### src/rtl/stack_pkg.sv
// Shared constants and helpers for the dual-mode stack/queue buffer.
package stack_pkg;

  localparam logic MODE_LIFO = 1'b0;
  localparam logic MODE_FIFO = 1'b1;

  // Occupancy must hold 0..depth inclusive, hence one extra bit.
  function automatic int count_width(input int depth_log2);
    return depth_log2 + 1;
  endfunction

endpackage

### src/rtl/stack_regfile.sv
// Storage array: one synchronous write port, one combinational read port, no reset.
module stack_regfile #(
  parameter int WIDTH      = 8,
  parameter int DEPTH_LOG2 = 3
) (
  input  logic                  clk,
  input  logic                  we,
  input  logic [DEPTH_LOG2-1:0] waddr,
  input  logic [WIDTH-1:0]      wdata,
  input  logic [DEPTH_LOG2-1:0] raddr,
  output logic [WIDTH-1:0]      rdata
);

  localparam int DEPTH = 2 ** DEPTH_LOG2;

  logic [WIDTH-1:0] mem_r [DEPTH];

  // Synchronous write port.
  always_ff @(posedge clk) begin
    if (we) begin
      mem_r[waddr] <= wdata;
    end
  end

  assign rdata = mem_r[raddr];

endmodule

### src/rtl/stack_queue.sv
// Register-file buffer running as a LIFO stack or FIFO queue, with occupancy
// count, simultaneous push/pop and sticky overflow/underflow flags.
module stack_queue
  import stack_pkg::*;
#(
  parameter int WIDTH      = 8,
  parameter int DEPTH_LOG2 = 3
) (
  input  logic                                 clk,
  input  logic                                 clr_n,
  input  logic                                 mode,
  input  logic                                 push_en,
  input  logic                                 pop_en,
  input  logic [WIDTH-1:0]                     push,
  input  logic                                 err_clr,
  output logic [WIDTH-1:0]                     peek,
  output logic [count_width(DEPTH_LOG2)-1:0]   count,
  output logic                                 full,
  output logic                                 not_empty,
  output logic                                 active_mode,
  output logic                                 ovf,
  output logic                                 unf
);

  localparam int CW = count_width(DEPTH_LOG2);
  localparam logic [CW-1:0]         CNT_ONE   = CW'(1);
  localparam logic [CW-1:0]         CNT_DEPTH = CW'(2 ** DEPTH_LOG2);
  localparam logic [DEPTH_LOG2-1:0] PTR_ONE   = DEPTH_LOG2'(1);

  logic [DEPTH_LOG2-1:0] wr_ptr_r, rd_ptr_r, wr_ptr_nxt_s, rd_ptr_nxt_s;
  logic [DEPTH_LOG2-1:0] top_ptr_s, waddr_s, raddr_s;
  logic [CW-1:0]         count_r, count_nxt_s;
  logic                  mode_r, ovf_r, unf_r;
  logic                  we_s, ovf_set_s, unf_set_s, empty_s, full_s;
  logic [WIDTH-1:0]      rdata_s;

  assign top_ptr_s = wr_ptr_r - PTR_ONE;
  assign empty_s   = (count_r == {CW{1'b0}});
  assign full_s    = (count_r == CNT_DEPTH);
  assign raddr_s   = (mode_r == MODE_FIFO) ? rd_ptr_r : top_ptr_s;

  assign peek        = empty_s ? {WIDTH{1'b0}} : rdata_s;
  assign count       = count_r;
  assign full        = full_s;
  assign not_empty   = ~empty_s;
  assign active_mode = mode_r;
  assign ovf         = ovf_r;
  assign unf         = unf_r;

  stack_regfile #(
    .WIDTH      (WIDTH),
    .DEPTH_LOG2 (DEPTH_LOG2)
  ) u_regfile (
    .clk   (clk),
    .we    (we_s && clr_n),
    .waddr (waddr_s),
    .wdata (push),
    .raddr (raddr_s),
    .rdata (rdata_s)
  );

  // Next pointers, count, write strobe and error events for this edge.
  always_comb begin
    we_s         = 1'b0;
    waddr_s      = wr_ptr_r;
    wr_ptr_nxt_s = wr_ptr_r;
    rd_ptr_nxt_s = rd_ptr_r;
    count_nxt_s  = count_r;
    ovf_set_s    = 1'b0;
    unf_set_s    = 1'b0;
    case ({push_en, pop_en})
      2'b10: begin
        if (full_s) begin
          ovf_set_s = 1'b1;
        end else begin
          we_s         = 1'b1;
          wr_ptr_nxt_s = wr_ptr_r + PTR_ONE;
          count_nxt_s  = count_r + CNT_ONE;
        end
      end
      2'b01: begin
        if (empty_s) begin
          unf_set_s = 1'b1;
        end else if (mode_r == MODE_FIFO) begin
          rd_ptr_nxt_s = rd_ptr_r + PTR_ONE;
          count_nxt_s  = count_r - CNT_ONE;
        end else begin
          wr_ptr_nxt_s = top_ptr_s;
          count_nxt_s  = count_r - CNT_ONE;
        end
      end
      2'b11: begin
        // Empty: the push lands, the pop is rejected.
        if (empty_s) begin
          we_s         = 1'b1;
          wr_ptr_nxt_s = wr_ptr_r + PTR_ONE;
          count_nxt_s  = CNT_ONE;
          unf_set_s    = 1'b1;
        end else if (mode_r == MODE_FIFO) begin
          we_s         = 1'b1;
          wr_ptr_nxt_s = wr_ptr_r + PTR_ONE;
          rd_ptr_nxt_s = rd_ptr_r + PTR_ONE;
        end else begin
          we_s    = 1'b1;
          waddr_s = top_ptr_s;
        end
      end
      default: begin
        we_s = 1'b0;
      end
    endcase
  end

  // Control state; mode may only switch while empty and not being pushed.
  always_ff @(posedge clk) begin
    if (!clr_n) begin
      wr_ptr_r <= {DEPTH_LOG2{1'b0}};
      rd_ptr_r <= {DEPTH_LOG2{1'b0}};
      count_r  <= {CW{1'b0}};
      mode_r   <= MODE_LIFO;
      ovf_r    <= 1'b0;
      unf_r    <= 1'b0;
    end else begin
      wr_ptr_r <= wr_ptr_nxt_s;
      rd_ptr_r <= rd_ptr_nxt_s;
      count_r  <= count_nxt_s;
      ovf_r    <= ovf_set_s | (ovf_r & ~err_clr);
      unf_r    <= unf_set_s | (unf_r & ~err_clr);
      if (empty_s && !push_en) begin
        mode_r <= mode;
      end else begin
        mode_r <= mode_r;
      end
    end
  end

endmodule

### config.mk
export PLATFORM = asap7
export DESIGN_NAME = stack_queue
export DESIGN_NICKNAME = d
export VERILOG_FILES = /design/src/rtl/stack_pkg.sv /design/src/rtl/stack_regfile.sv /design/src/rtl/stack_queue.sv
export SDC_FILE = /design/constraint.sdc
export NUM_CORES = 1
export LEC_CHECK = 0
export ABC_AREA = 1
export BUFFER_PORTS_ARGS = -buffer_cell BUFx2_ASAP7_75t_R
export CAP_MARGIN = 20
export CORE_ASPECT_RATIO = 0.5
export CORE_UTILIZATION = 55
export CORNER = BC
export DETAILED_ROUTE_END_ITERATION = 10
export GPL_TIMING_DRIVEN = 0
export PLACE_DENSITY = 0.75
export SYNTH_ARGS = -nofsm -noshare
export SYNTH_HDL_FRONTEND = slang
export SYNTH_SLANG_ARGS = --single-unit
### constraint.sdc
# times in ps, capacitances in fF
create_clock -name clk -period 300 [get_ports clk]
set_input_delay 60 -clock clk [delete_from_list [all_inputs] [get_ports clk]]
set_output_delay 60 -clock clk [all_outputs]
set_load 1 [all_outputs]
### asap7_excerpts/config.mk
# Excerpt of asap7/config.mk
# The design's config.mk overrides what is set with ?=.
export DONT_USE_CELLS          = *x1p*_ASAP7* *xp*_ASAP7*
export DONT_USE_CELLS          += SDF* ICG*
export PLACE_DENSITY ?= 0.60
export MIN_ROUTING_LAYER       ?= M2
export MIN_CLK_ROUTING_LAYER   ?= M4
export MAX_ROUTING_LAYER       ?= M7
### asap7_excerpts/tech.lef
# Excerpt of asap7/lef/asap7_tech_1x_201209.lef
LAYER M1
  TYPE ROUTING ;
  DIRECTION VERTICAL ;
  PITCH 0.036 ;
  WIDTH 0.018 ;
END M1
LAYER M2
  TYPE ROUTING ;
  DIRECTION HORIZONTAL ;
  WIDTH 0.018 ;
  PITCH 0.045 0.036 ;
END M2
LAYER M3
  TYPE ROUTING ;
  DIRECTION VERTICAL ;
  PITCH 0.036 ;
  WIDTH 0.018 ;
END M3
LAYER M4
  TYPE ROUTING ;
  DIRECTION HORIZONTAL ;
  PITCH 0.048 ;
  WIDTH 0.024 ;
END M4
LAYER M5
  TYPE ROUTING ;
  DIRECTION VERTICAL ;
  PITCH 0.048 ;
  WIDTH 0.024 ;
END M5
LAYER M6
  TYPE ROUTING ;
  DIRECTION HORIZONTAL ;
  PITCH 0.064 ;
  WIDTH 0.032 ;
END M6
LAYER M7
  TYPE ROUTING ;
  DIRECTION VERTICAL ;
  PITCH 0.064 ;
  WIDTH 0.032 ;
  TYPE ROUTING ;
  DIRECTION VERTICAL ;
END M7
# Excerpt of asap7/lef/asap7sc7p5t_28_R_1x_220121a.lef
SITE asap7sc7p5t
  CLASS CORE ;
  SIZE 0.054 BY 0.270 ;
END asap7sc7p5t
### asap7_excerpts/setRC.tcl
# Excerpt of asap7/setRC.tcl
# kohm/um and fF/um, for estimates until the routed wires are extracted.
set_layer_rc -layer M2 -resistance 4.62311E-02 -capacitance 1.84542E-01
set_layer_rc -layer M3 -resistance 3.63251E-02 -capacitance 1.53955E-01
set_layer_rc -layer M4 -resistance 2.03083E-02 -capacitance 1.89434E-01
set_layer_rc -layer M5 -resistance 1.93005E-02 -capacitance 1.71593E-01
set_layer_rc -layer M6 -resistance 1.18619E-02 -capacitance 1.76146E-01
set_layer_rc -layer M7 -resistance 1.25311E-02 -capacitance 1.47030E-01
set_wire_rc -signal -resistance 3.23151E-02 -capacitance 1.73323E-01
set_wire_rc -clock -resistance 5.13971E-02 -capacitance 1.44549E-01
### asap7_excerpts/cells.lib
/* Parts of the Liberty data used for synthesis and timing (excerpt, values as in the source).
   Cells: for some kinds of gate, the type with the most total area after synthesis of the first
   run. Some cells of the worst setup path after synthesis of the first run are included. Some of
   that path's arcs have their delay table, with only the index points near the path's slews and
   loads. Where several tables fit an arc's edges, the slowest sets its delay; tables that set no
   delay on this path are left out. The other tables are samples, cut to their first index points.
   All files have the units and conditions of the first. Everything else is left out. */
/* asap7/lib/NLDM/asap7sc7p5t_AO_RVT_FF_nldm_211120.lib.gz */
library (asap7sc7p5t_AO_RVT_FF_nldm_211120) {
  delay_model : table_lookup;
  capacitive_load_unit (1,ff);
  leakage_power_unit : "1pW";
  time_unit : "1ps";
  voltage_unit : "1V";
  input_threshold_pct_fall : 50;
  input_threshold_pct_rise : 50;
  nom_temperature : 0;
  nom_voltage : 0.77;
  output_threshold_pct_fall : 50;
  output_threshold_pct_rise : 50;
  slew_lower_threshold_pct_fall : 10;
  slew_lower_threshold_pct_rise : 10;
  slew_upper_threshold_pct_fall : 90;
  slew_upper_threshold_pct_rise : 90;
  operating_conditions (PVT_0P77V_0C) {
    process : 1;
    temperature : 0;
    voltage : 0.77;
  }
  lu_table_template (delay_template_7x7_x1) {
    variable_1 : input_net_transition;
    variable_2 : total_output_net_capacitance;
  }
  cell (AOI21x1_ASAP7_75t_R) {
    area : 0.11664;
    pin (Y) {
      direction : output;
      function : "(!A1 * !B) + (!A2 * !B)";
      max_capacitance : 23.04;
      timing () {
        related_pin : "B";
        timing_sense : negative_unate;
        timing_type : combinational;
        when : "(A1 * !A2)";
        cell_rise (delay_template_7x7_x1) {
          index_1 ("20, 40");
          index_2 ("0.72, 1.44, 2.88");
          values ( \
            "11.4443, 13.8547, 17.8818", \
            "14.6526, 17.8209, 23.0963" \
          );
        }
      }
    }
    pin (A1) {
      direction : input;
      capacitance : 1.23979;
      rise_capacitance : 1.22328;
      fall_capacitance : 1.23979;
    }
    pin (A2) {
      direction : input;
      capacitance : 1.08977;
      rise_capacitance : 1.08884;
      fall_capacitance : 1.08977;
    }
    pin (B) {
      direction : input;
      capacitance : 1.24162;
      rise_capacitance : 1.24162;
      fall_capacitance : 1.23913;
    }
  }
}
/* asap7/lib/NLDM/asap7sc7p5t_INVBUF_RVT_FF_nldm_220122.lib.gz */
library (asap7sc7p5t_INVBUF_RVT_FF_nldm_211120) {
  lu_table_template (delay_template_7x7_x1) {
    variable_1 : input_net_transition;
    variable_2 : total_output_net_capacitance;
  }
  cell (INVx2_ASAP7_75t_R) {
    area : 0.05832;
    pin (Y) {
      direction : output;
      function : "!A";
      max_capacitance : 92.16;
      timing () {
        related_pin : "A";
        timing_sense : negative_unate;
        timing_type : combinational;
        cell_fall (delay_template_7x7_x1) {
          index_1 ("10, 20, 40");
          index_2 ("2.88, 5.76, 11.52");
          values ( \
            "7.70026, 11.1566, 17.8942", \
            "9.84565, 14.151, 21.0103", \
            "12.6278, 18.3764, 26.9845" \
          );
        }
      }
    }
    pin (A) {
      direction : input;
      capacitance : 1.32045;
      rise_capacitance : 1.31949;
      fall_capacitance : 1.32045;
    }
  }
}
/* asap7/lib/NLDM/asap7sc7p5t_OA_RVT_FF_nldm_211120.lib.gz */
library (asap7sc7p5t_OA_RVT_FF_nldm_211120) {
  lu_table_template (delay_template_7x7_x1) {
    variable_1 : input_net_transition;
    variable_2 : total_output_net_capacitance;
  }
  cell (OAI21x1_ASAP7_75t_R) {
    area : 0.11664;
    leakage_power () {
      value : 91.5746;
    }
    pin (Y) {
      direction : output;
      function : "(!A1 * !A2) + (!B)";
      max_capacitance : 46.08;
      timing () {
        related_pin : "A2";
        timing_sense : negative_unate;
        timing_type : combinational;
        cell_fall (delay_template_7x7_x1) {
          index_1 ("10, 20");
          index_2 ("0.72, 1.44, 2.88");
          values ( \
            "7.03989, 8.62288, 11.5487", \
            "8.36556, 10.1542, 13.3661" \
          );
        }
      }
    }
    pin (A1) {
      direction : input;
      capacitance : 1.23921;
      rise_capacitance : 1.23921;
      fall_capacitance : 1.22492;
    }
    pin (A2) {
      direction : input;
      capacitance : 1.07892;
      rise_capacitance : 1.07761;
      fall_capacitance : 1.07892;
    }
    pin (B) {
      direction : input;
      capacitance : 1.37889;
      rise_capacitance : 1.37827;
      fall_capacitance : 1.37889;
    }
  }
}
/* asap7/lib/NLDM/asap7sc7p5t_SIMPLE_RVT_FF_nldm_211120.lib.gz */
library (asap7sc7p5t_SIMPLE_RVT_FF_nldm_250407) {
  lu_table_template (delay_template_7x7) {
    variable_1 : input_net_transition;
    variable_2 : total_output_net_capacitance;
  }
  power_lut_template (power_template_7x7) {
    variable_1 : input_transition_time;
    variable_2 : total_output_net_capacitance;
  }
  cell (NAND2x1_ASAP7_75t_R) {
    area : 0.08748;
    cell_leakage_power : 73.0228;
    leakage_power () {
      value : 73.0228;
    }
    pin (Y) {
      direction : output;
      function : "(!A) + (!B)";
      max_capacitance : 46.08;
      internal_power () {
        related_pin : "B";
        rise_power (power_template_7x7) {
          index_1 ("5, 10, 20");
          index_2 ("0.72, 1.44, 2.88");
          values ( \
            "0.258992, 0.283162, 0.305277", \
            "0.236216, 0.257186, 0.281577", \
            "0.228164, 0.240709, 0.257539" \
          );
        }
      }
    }
    pin (A) {
      direction : input;
      capacitance : 1.07898;
      rise_capacitance : 1.07898;
      fall_capacitance : 1.04531;
    }
    pin (B) {
      direction : input;
      capacitance : 1.08055;
      rise_capacitance : 1.07894;
      fall_capacitance : 1.08055;
    }
  }
  cell (NAND2x2_ASAP7_75t_R) {
    area : 0.1458;
    pin (Y) {
      direction : output;
      function : "(!A) + (!B)";
      max_capacitance : 92.16;
      timing () {
        related_pin : "B";
        timing_sense : negative_unate;
        timing_type : combinational;
        cell_fall (delay_template_7x7) {
          index_1 ("10, 20, 40");
          index_2 ("1.44, 2.88, 5.76, 11.52");
          values ( \
            "6.33679, 8.18775, 11.2237, 17.1119", \
            "7.66387, 10.1078, 13.9841, 20.1783", \
            "9.16517, 12.4305, 17.5801, 25.558" \
          );
        }
      }
    }
    pin (A) {
      direction : input;
      capacitance : 2.09909;
      rise_capacitance : 2.09909;
      fall_capacitance : 2.03619;
    }
    pin (B) {
      direction : input;
      capacitance : 2.22176;
      rise_capacitance : 2.21795;
      fall_capacitance : 2.22176;
    }
  }
}
/* asap7/lib/NLDM/asap7sc7p5t_SEQ_RVT_FF_nldm_220123.lib */
library (asap7sc7p5t_SEQ_RVT_FF_nldm_220123) {
  lu_table_template (delay_template_7x7) {
    variable_1 : input_net_transition;
    variable_2 : total_output_net_capacitance;
  }
  power_lut_template (passive_power_template_7x1) {
    variable_1 : input_transition_time;
  }
  cell (DFFHQNx1_ASAP7_75t_R) {
    area : 0.2916;
    leakage_power () {
      value : 150.698;
    }
    pin (QN) {
      direction : output;
      function : "IQN";
      max_capacitance : 46.08;
      timing () {
        related_pin : "CLK";
        timing_sense : non_unate;
        timing_type : rising_edge;
        cell_rise (delay_template_7x7) {
          index_1 ("5, 10");
          index_2 ("1.44, 2.88, 5.76, 11.52");
          values ( \
            "37.0862, 42.5329, 51.6495, 67.6078", \
            "38.6193, 44.0722, 53.2093, 69.1807" \
          );
        }
      }
    }
    pin (CLK) {
      direction : input;
      capacitance : 0.52201;
      rise_capacitance : 0.517449;
      fall_capacitance : 0.52201;
      internal_power () {
        when : "(!D * !QN)";
        fall_power (passive_power_template_7x1) {
          index_1 ("5, 10, 20");
          values ( \
            "0.729938, 0.724046, 0.718802" \
          );
        }
      }
    }
    pin (D) {
      direction : input;
      capacitance : 0.62135;
      rise_capacitance : 0.62135;
      fall_capacitance : 0.619256;
    }
    ff (IQN,IQNN) {
      clocked_on : "CLK";
      next_state : "!D";
    }
  }
}
* The excerpt's cells in the synthesized netlist of the first run
** Instances and area
- DFFHQNx1 :: count 77, total area 22.453 um^2
- NAND2x1 :: count 147, total area 12.860 um^2
- OAI21x1 :: count 99, total area 11.547 um^2
- AOI21x1 :: count 53, total area 6.182 um^2
- NAND2x2 :: count 13, total area 1.895 um^2
- INVx2 :: count 4, total area 0.233 um^2
- other types (24) :: count 247, total area 24.684 um^2
- total :: count 640, total area 79.855 um^2

* Worst setup path after synthesis of the first run, arc by arc
No wires, ideal clock.
** Start of the path
- Path type :: flip-flop to output port
- Clock arrival at the launching flip-flop :: 0.0 ps
** Arcs
- DFFHQNx1 :: pins CLK -> QN, transitions rise -> rise, input slew 0.0 ps, fanout 4, load capacitance 4.36 fF, arc delay 45.7 ps, output arrival 45.7 ps
- INVx1 :: pins A -> Y, transitions rise -> fall, input slew 34.2 ps, fanout 2, load capacitance 3.42 fF, arc delay 18.9 ps, output arrival 64.6 ps
- NAND2x2 :: pins A -> Y, transitions fall -> rise, input slew 24.0 ps, fanout 3, load capacitance 3.89 fF, arc delay 17.1 ps, output arrival 81.8 ps
- NAND2x2 :: pins B -> Y, transitions rise -> fall, input slew 20.2 ps, fanout 5, load capacitance 5.31 fF, arc delay 13.4 ps, output arrival 95.2 ps
- AOI21x1 :: pins A2 -> Y, transitions fall -> rise, input slew 17.8 ps, fanout 1, load capacitance 0.69 fF, arc delay 10.1 ps, output arrival 105.3 ps
- BUFx3 :: pins A -> Y, transitions rise -> rise, input slew 11.7 ps, fanout 8, load capacitance 9.35 fF, arc delay 21.4 ps, output arrival 126.7 ps
- INVx2 :: pins A -> Y, transitions rise -> fall, input slew 21.7 ps, fanout 7, load capacitance 8.13 fF, arc delay 17.4 ps, output arrival 144.1 ps
- BUFx3 :: pins A -> Y, transitions fall -> fall, input slew 23.7 ps, fanout 10, load capacitance 12.39 fF, arc delay 27.6 ps, output arrival 171.7 ps
- AOI21x1 :: pins B -> Y, transitions fall -> rise, input slew 23.6 ps, fanout 1, load capacitance 1.08 fF, arc delay 13.3 ps, output arrival 185.0 ps
- OAI21x1 :: pins A2 -> Y, transitions rise -> fall, input slew 15.9 ps, fanout 1, load capacitance 1.09 fF, arc delay 8.7 ps, output arrival 193.7 ps
- AOI21x1 :: pins A2 -> Y, transitions fall -> rise, input slew 15.5 ps, fanout 1, load capacitance 1.00 fF, arc delay 10.6 ps, output arrival 204.3 ps
** End of the path
- Arrival :: 204.3 ps
- Required time :: 240.0 ps
- Slack :: 35.7 ps

==> qor.csv, run 1 <==
metric,value,unit
Sink Count,77,
Hold Crit Depth,3,
vias in the first global route,5075,
filler cell count,781,
die area,200.3,um2
"commonest non-fill, non-tap cell in the layout",NAND2x1,
M4 wire length,177,um
Crit Path Category,flip-flop to output pin,
post-route ant nets,0,
DRT Pass-1 Iters,3,
setup ws final,-2.731,ps
Pwr per Cell Area,27790,nW/um2
routed vias,5427,
I/O Pins,31,
startpoint types,flip-flop,
failing checks,setup timing,
max frequency,3303,MHz
crit-path cells,"BUFx6f, INVx3, NAND2x2, NAND2x2, AOI21x1, BUFx6f, INVx6, BUFx12f, AOI21x1, OAI21x1, AOI21x1, BUFx3",
area grow syn2layout,10.44,%
Final Cycle Share,100.9,%
Core Area,142.4,um2
worst r2r path cells,10,
GP Congestion,0.5775,
Skew-Pair Late Insertion Delay,48,ps
wl on M2,675,um
initial core utilization,56.09,%
max layer used,M5,
worst relative slew slack,77.38,%
Max Slew Vio Count,0,
Fin Setup TNS,-11.64,ps
WP buf/inv,6,
die width,19.04,um
root buf cell,BUFx4,
LEAKAGE,55.43,nW
required time worst endpoint,240,ps
setup violators final,7,
htree depth,3,
"CTS clk-pin slew, worst paths",19,ps
height of the die,10.52,um
Final #Nets,707,
Max Root-Sink Buffers,2,
Routed WL,1.594,mm
Mapped Nets,655,
Post-DP HPWL,1.128,mm
Max VDD drop,0.005864,V
Slowest cell on crit path,DFFHQNx1,
CTS tree,done,
critical path's most frequent cell,AOI21x1,
min Tclk post-route,302.7,ps
Final Util,61.95,%
mapped cell area,79.86,um2
vias per std cell,7.150,
Worst setup EP type,output pin,
share of cells above drive strength 1,21.23,%
Final Hold Vio Count,0,
DRT iter0 DRCs,58,
sequential area share after synthesis,28.12,%
diode count,0,
Worst-Margin Slew,72.39,ps
# port buffers,19,
grt total ovfl,0,
placed cell count,721,
WP depth,12,
Post-CTS Hold Buffers,0,
Crit Path Max Fanout,10,
Yosys reg bits,77,
Synthesis Warnings,1,
status,"finished, violations left",
Multi-input gate area,47.90,um2
wire length on M3,719,um
crit-path leading delay family,buffers and inverters,
unrepaired setup endpoints after global routing,yes,
Final Power,0.002451,W
Arrival @ worst endpoint,243,ps
Gate Count Post-Synth,640,
register area,22.47,um2
per-cell routed wire length,2.100,um
Mapped Avg Cell Area,0.1248,um2
first-pass GRT wire length,2.563,mm
distinct cell type count after synthesis,30,
"commonest cells after routing, fill and taps aside","NAND2x1 (145), OAI21x1 (99), INVx1 (84), DFFHQNx1 (76), NAND3x1 (65)",
DR DRC count,0,
non-filler instance count after layout,759,
CP peak stage delay,40,ps
total of max-cap violations,0,
hold crit path type,primary input to flip-flop,
total CTS buffers,9,
clk_skew,2.712,ps
Rows,31,
largest net degree at the start of global routing,13,
Global Route Usage Sum,10.25,%
## flip-flops by register name, indices dropped and copies added (netlist names)
signal,flops
u_regfile.mem_r,64
count,4
rd_ptr_r,3
wr_ptr_r,3
active_mode,1
ovf,1
unf,1
## where the power goes
part	internal [W]	switching (W)
combinational	0.000508	0.000892
clock	0.000168	0.000143
sequential	0.000684	0.0000564
total	0.00136	0.00109
## worst min-delay path: stages
cell and delay, ps:
BUFx2 10, INVx1 5, AO32x1 13
## cell families after synthesis
logic type | Yosys count | share of synthesized area [%]
flip-flops | 77 | 28.12
buffers and inverters | 141 | 12.05
AO/OA/AOI/OAI | 166 | 24.12
XOR/XNOR | 2 | 0.4017
AND/OR/NAND/NOR | 253 | 35.06
adder cells (fa/ha/maj) | 1 | 0.2556
## cell type report
type / count / area share (%)
inverter: 94 / 5.026
sequential: 77 / 25.48
buffer: 46 / 6.547
tap: 62 / 2.050
clock buffer: 15 / 2.281
clock inverter: 1 / 0.08266
multi-input combinational: 422 / 54.31
timing repair buffer: 42 / 4.232
## cell usage after synthesis (all sizes together)
cell,count,area (um2)
NAND2,160,14.75
OAI22,1,0.1458
XOR2,2,0.3208
INV,94,4.272
FA,1,0.2041
OA21,5,0.5103
OA211,1,0.1166
AND3,2,0.1750
AO32,2,0.2333
AOI21,53,6.182
OAI21,99,11.55
BUF,47,5.351
DFFHQN,77,22.45
AND2,5,0.4374
NOR2,20,2.041
AO21,4,0.3499
NOR3,1,0.1604
AOI211,1,0.1750
NAND3,65,10.42
## metal layers
metal | global-route usage [%] | up-vias
M5 | 1.631 | 0
M1 | - | 2125
M7 | 0 | -
M4 | 3.342 | 21
M6 | 0 | 0
M3 | 19.12 | 275
M2 | 25.69 | 3006
## worst paths after layout
path	from	to	slack [ps]
min reg2reg	u_regfile.mem_r[1][7]$_DFFE_PP_	u_regfile.mem_r[1][7]$_DFFE_PP_	44
max	wr_ptr_r[0]$_SDFFE_PN0P_	peek[1]	-3
min	err_clr	ovf$_SDFF_PN0_	27
max reg2reg	active_mode$_SDFFE_PN0P_	u_regfile.mem_r[0][5]$_DFFE_PP_	42
## through the flow
step	worst slack [ps]	instance area, um2	hold WS, ps
floorplan	35.75	79.85	42.56
global placement	-2.962	83.05	43.37
detailed placement	-2.742	83.05	43.52
CTS	0.02828	88.08	26.03
global route	-10.70	88.19	24.85
finish	-2.731	88.19	27.34
## repair_timing
action                                 CTS  global route
gates cloned                             3             0
endpoints found under the hold margin    0             0
setup buffers                           19             1
gates resized for setup                 46             2
pin swaps                                9             5
setup endpoints to repair                8             8
Note: power is estimated with default switching activity, not from simulation.
==> run 2: changes to the inputs <==
PLACE_DENSITY = 0.77   (was 0.75)
SKIP_LAST_GASP = 1   (was unset)
==> run 2 against run 1 <==
Compared with the run above: the run still ends with setup timing unresolved; setup slack worse by 2.5 ps; wire length down 1.1%; sequential power about the same; fmax down 0.83%; critical endpoint is now peek[0].
==> qor.csv, run 2 (same netlist as run 1, synthesis figures left out) <==
metric,value,unit,change
status,"finished, violations left",,unchanged
failing checks,setup timing,,unchanged
Routed WL,1.577,mm,was 1.594 mm
"commonest non-fill, non-tap cell in the layout",NAND2x1,,unchanged
P_int,0.001331,W,was 0.001359 W
crit-path cells,"NAND2x2, XOR2x2, NAND2x2, OA21x2, INVx5, OAI21x1, AOI21x1, BUFx3",,"was BUFx6f, INVx3, NAND2x2, NAND2x2, AOI21x1, BUFx6f, INVx6, BUFx12f, AOI21x1, OAI21x1, AOI21x1, BUFx3"
Final Cycle Share,101.8,%,was 100.9%
Pwr per Cell Area,27380,nW/um2,was 27790 nW/um2
root buf cell,BUFx4,,unchanged
max frequency,3276,MHz,was 3303 MHz
min Tclk post-route,305.3,ps,was 302.7 ps
CP peak stage delay,53,ps,was 40 ps
placed cell count,721,,unchanged
LEAKAGE,55.55,nW,was 55.43 nW
crit-path leading delay family,flip-flops,,was buffers and inverters
WHS Endpoint,ovf$_SDFF_PN0_,,unchanged
Switching Power,0.001089,W,was 0.001092 W
total of max-cap violations,0,,unchanged
Global Route Usage Sum,9.894,%,was 10.25%
register area,22.47,um2,unchanged
Worst-Margin Slew,70.00,ps,was 72.39 ps
Arrival @ worst endpoint,245,ps,was 243 ps
"CTS clk-pin slew, worst paths",18,ps,was 19 ps
startpoint types,flip-flop,,unchanged
part of the power in combinational logic,59.2,%,was 57.1%
setup ws final,-5.262,ps,was -2.731 ps
htree depth,3,,unchanged
vias per std cell,7.125,,was 7.150
RR Endpoint,u_regfile.mem_r[4][5]$_DFFE_PP_,,was u_regfile.mem_r[0][5]$_DFFE_PP_
most flop-heavy register,u_regfile.mem_r,,unchanged
critical path's most frequent cell,NAND2x2,,was AOI21x1
R2R Setup Slk,48,ps,was 42 ps
worst hold margin,27.44,ps,was 27.34 ps
initial core utilization,56.09,%,unchanged
area grow syn2layout,10.70,%,was 10.44%
reg2reg start,count[1]$_SDFFE_PN0P_,,was active_mode$_SDFFE_PN0P_
hold crit path type,primary input to flip-flop,,unchanged
per-cell routed wire length,2.061,um,was 2.100 um
height of the die,10.52,um,unchanged
vias in the first global route,4940,,was 5075
Final Hold Vio Count,0,,unchanged
Skew-Pair Late Insertion Delay,47,ps,was 48 ps
Final Util,62.09,%,was 61.95%
die area,200.3,um2,unchanged
die width,19.04,um,unchanged
setup violators final,8,,was 7
total CTS buffers,9,,unchanged
grt total ovfl,0,,unchanged
HP Start,err_clr,,unchanged
Multi-input gate area,47.90,um2,unchanged
unrepaired setup endpoints after global routing,yes,,unchanged
DRT Pass-1 Iters,2,,was 3
Flop pwr share,30.6,%,was 30.2%
clk_skew,3.146,ps,was 2.712 ps
post-route ant nets,0,,unchanged
Worst setup EP type,output pin,,unchanged
GP Congestion,0.5690,,was 0.5775
Crit Path Max Fanout,8,,was 10
max FFs per register,64,,unchanged
clock share of power,10.2,%,was 12.7%
DP Area,83.05,um2,unchanged
non-filler instance count after layout,765,,was 759
Crit Path Category,flip-flop to output pin,,unchanged
Slowest cell on crit path,DFFHQNx2,,was DFFHQNx1
fin area,88.40,um2,was 88.19 um2
Max VDD drop,0.006035,V,was 0.005864 V
CTS tree,done,,unchanged
routed vias,5451,,was 5427
I/O Pins,31,,unchanged
first-pass GRT wire length,2.471,mm,was 2.563 mm
WP buf/inv,2,,was 6
Max Slew Vio Count,0,,unchanged
DR DRC count,0,,unchanged
worst r2r path cells,8,,was 10
share of cells above drive strength 1,21.91,%,was 21.23%
Rows,31,,unchanged
"commonest cells after routing, fill and taps aside","NAND2x1 (145), OAI21x1 (99), INVx1 (84), DFFHQNx1 (76), NAND3x1 (65)",,unchanged
# port buffers,19,,unchanged
Hold Crit Depth,3,,unchanged
worst relative slew slack,78.13,%,was 77.38%
largest net degree at the start of global routing,12,,was 13
Final #Nets,715,,was 707
sw frac,45.01,%,was 44.54%
Sink Count,77,,unchanged
Core Area,142.4,um2,unchanged
diode count,0,,unchanged
Post-DP HPWL,1.126,mm,was 1.128 mm
filler cell count,709,,was 781
required time worst endpoint,240,ps,about the same
Max Root-Sink Buffers,2,,unchanged
DRT iter0 DRCs,74,,was 58
run 2: changes by cell type in the layout (fill, tap and decap cells not counted), sizes merged:
cell | before | now
BUF | 103 | 109
run 2: layer usage:
| layer | routed length (um) | GRT usage (%) |
|---|---|---|
| M7 | 0 | 0 |
| M6 | 0 | 0 |
| M5 | 18 | 1.334 |
| M4 | 162 | 3.206 |
| M3 | 732 | 18.74 |
| M2 | 664 | 24.70 |
run 2: per-stage QoR:
| step | setup TNS, ps | setup slack [ps] | power (W) |
|---|---|---|---|
| after global routing | -95.34 | -13.31 | 0.002494 |
| after global placement | -13.95 | -3.197 | 0.002025 |
| after CTS | -18.02 | -3.018 | 0.002391 |
| after detailed placement | -16.51 | -3.394 | 0.002038 |
| final | -32.21 | -5.262 | 0.002420 |
| after floorplan | 0 | 35.75 | 0.001882 |
run 2: area by class of cell:
| cell class | count | share of cell area [%] |
|---|---|---|
| inverter | 94 | 4.998 |
| tap | 62 | 2.045 |
| timing repair buffer | 50 | 5.129 |
| buffer | 46 | 6.548 |
| clock inverter | 1 | 0.08247 |
| multi-input combinational | 422 | 54.18 |
| sequential | 77 | 25.42 |
| clock buffer | 13 | 1.600 |
run 2: worst reg2reg max path, delay by kind of cell, from the launching register on:
kind / cells / stage delay (ps)
AND/OR/NAND/NOR: 4 / 81
AO/OA/AOI/OAI: 3 / 77
flip-flops: 1 / 61
buffers and inverters: 1 / 27
run 2: power by group through the flow:
stage	Clock (W)	Sequential, W	Combinational, W
2_1_floorplan	0	0.000752	0.00113
3_3_place_gp	0	0.000756	0.00127
3_5_place_dp	0	0.000758	0.00128
4_1_cts	0.000247	0.000742	0.00140
5_1_grt	0.000258	0.000749	0.00149
6_report	0.000247	0.000742	0.00143
run 2: how the worst max path moves through the flow:
stage               cells after the start       to                     start  slack (ps)
global placement                       11  peek[3]  wr_ptr_r[1]$_SDFFE_PN0P_          -3
floorplan                              10  peek[0]  wr_ptr_r[1]$_SDFFE_PN0P_          36
detailed placement                     11  peek[1]  wr_ptr_r[1]$_SDFFE_PN0P_          -3
global route                            8  peek[2]  wr_ptr_r[1]$_SDFFE_PN0P_         -13
finish                                  8  peek[0]  wr_ptr_r[1]$_SDFFE_PN0P_          -5
CTS                                     8  peek[4]  wr_ptr_r[1]$_SDFFE_PN0P_          -3
run 2: repair_timing:
action / 4_1_cts / 5_1_grt
endpoints found under the setup margin: 8 / 8
hold buffers: 0 / 0
pin swaps: 11 / 5
gates cloned: 3 / 1
resized for setup: 42 / 8
endpoints found under the hold margin: 0 / 0
setup buffers: 22 / 5
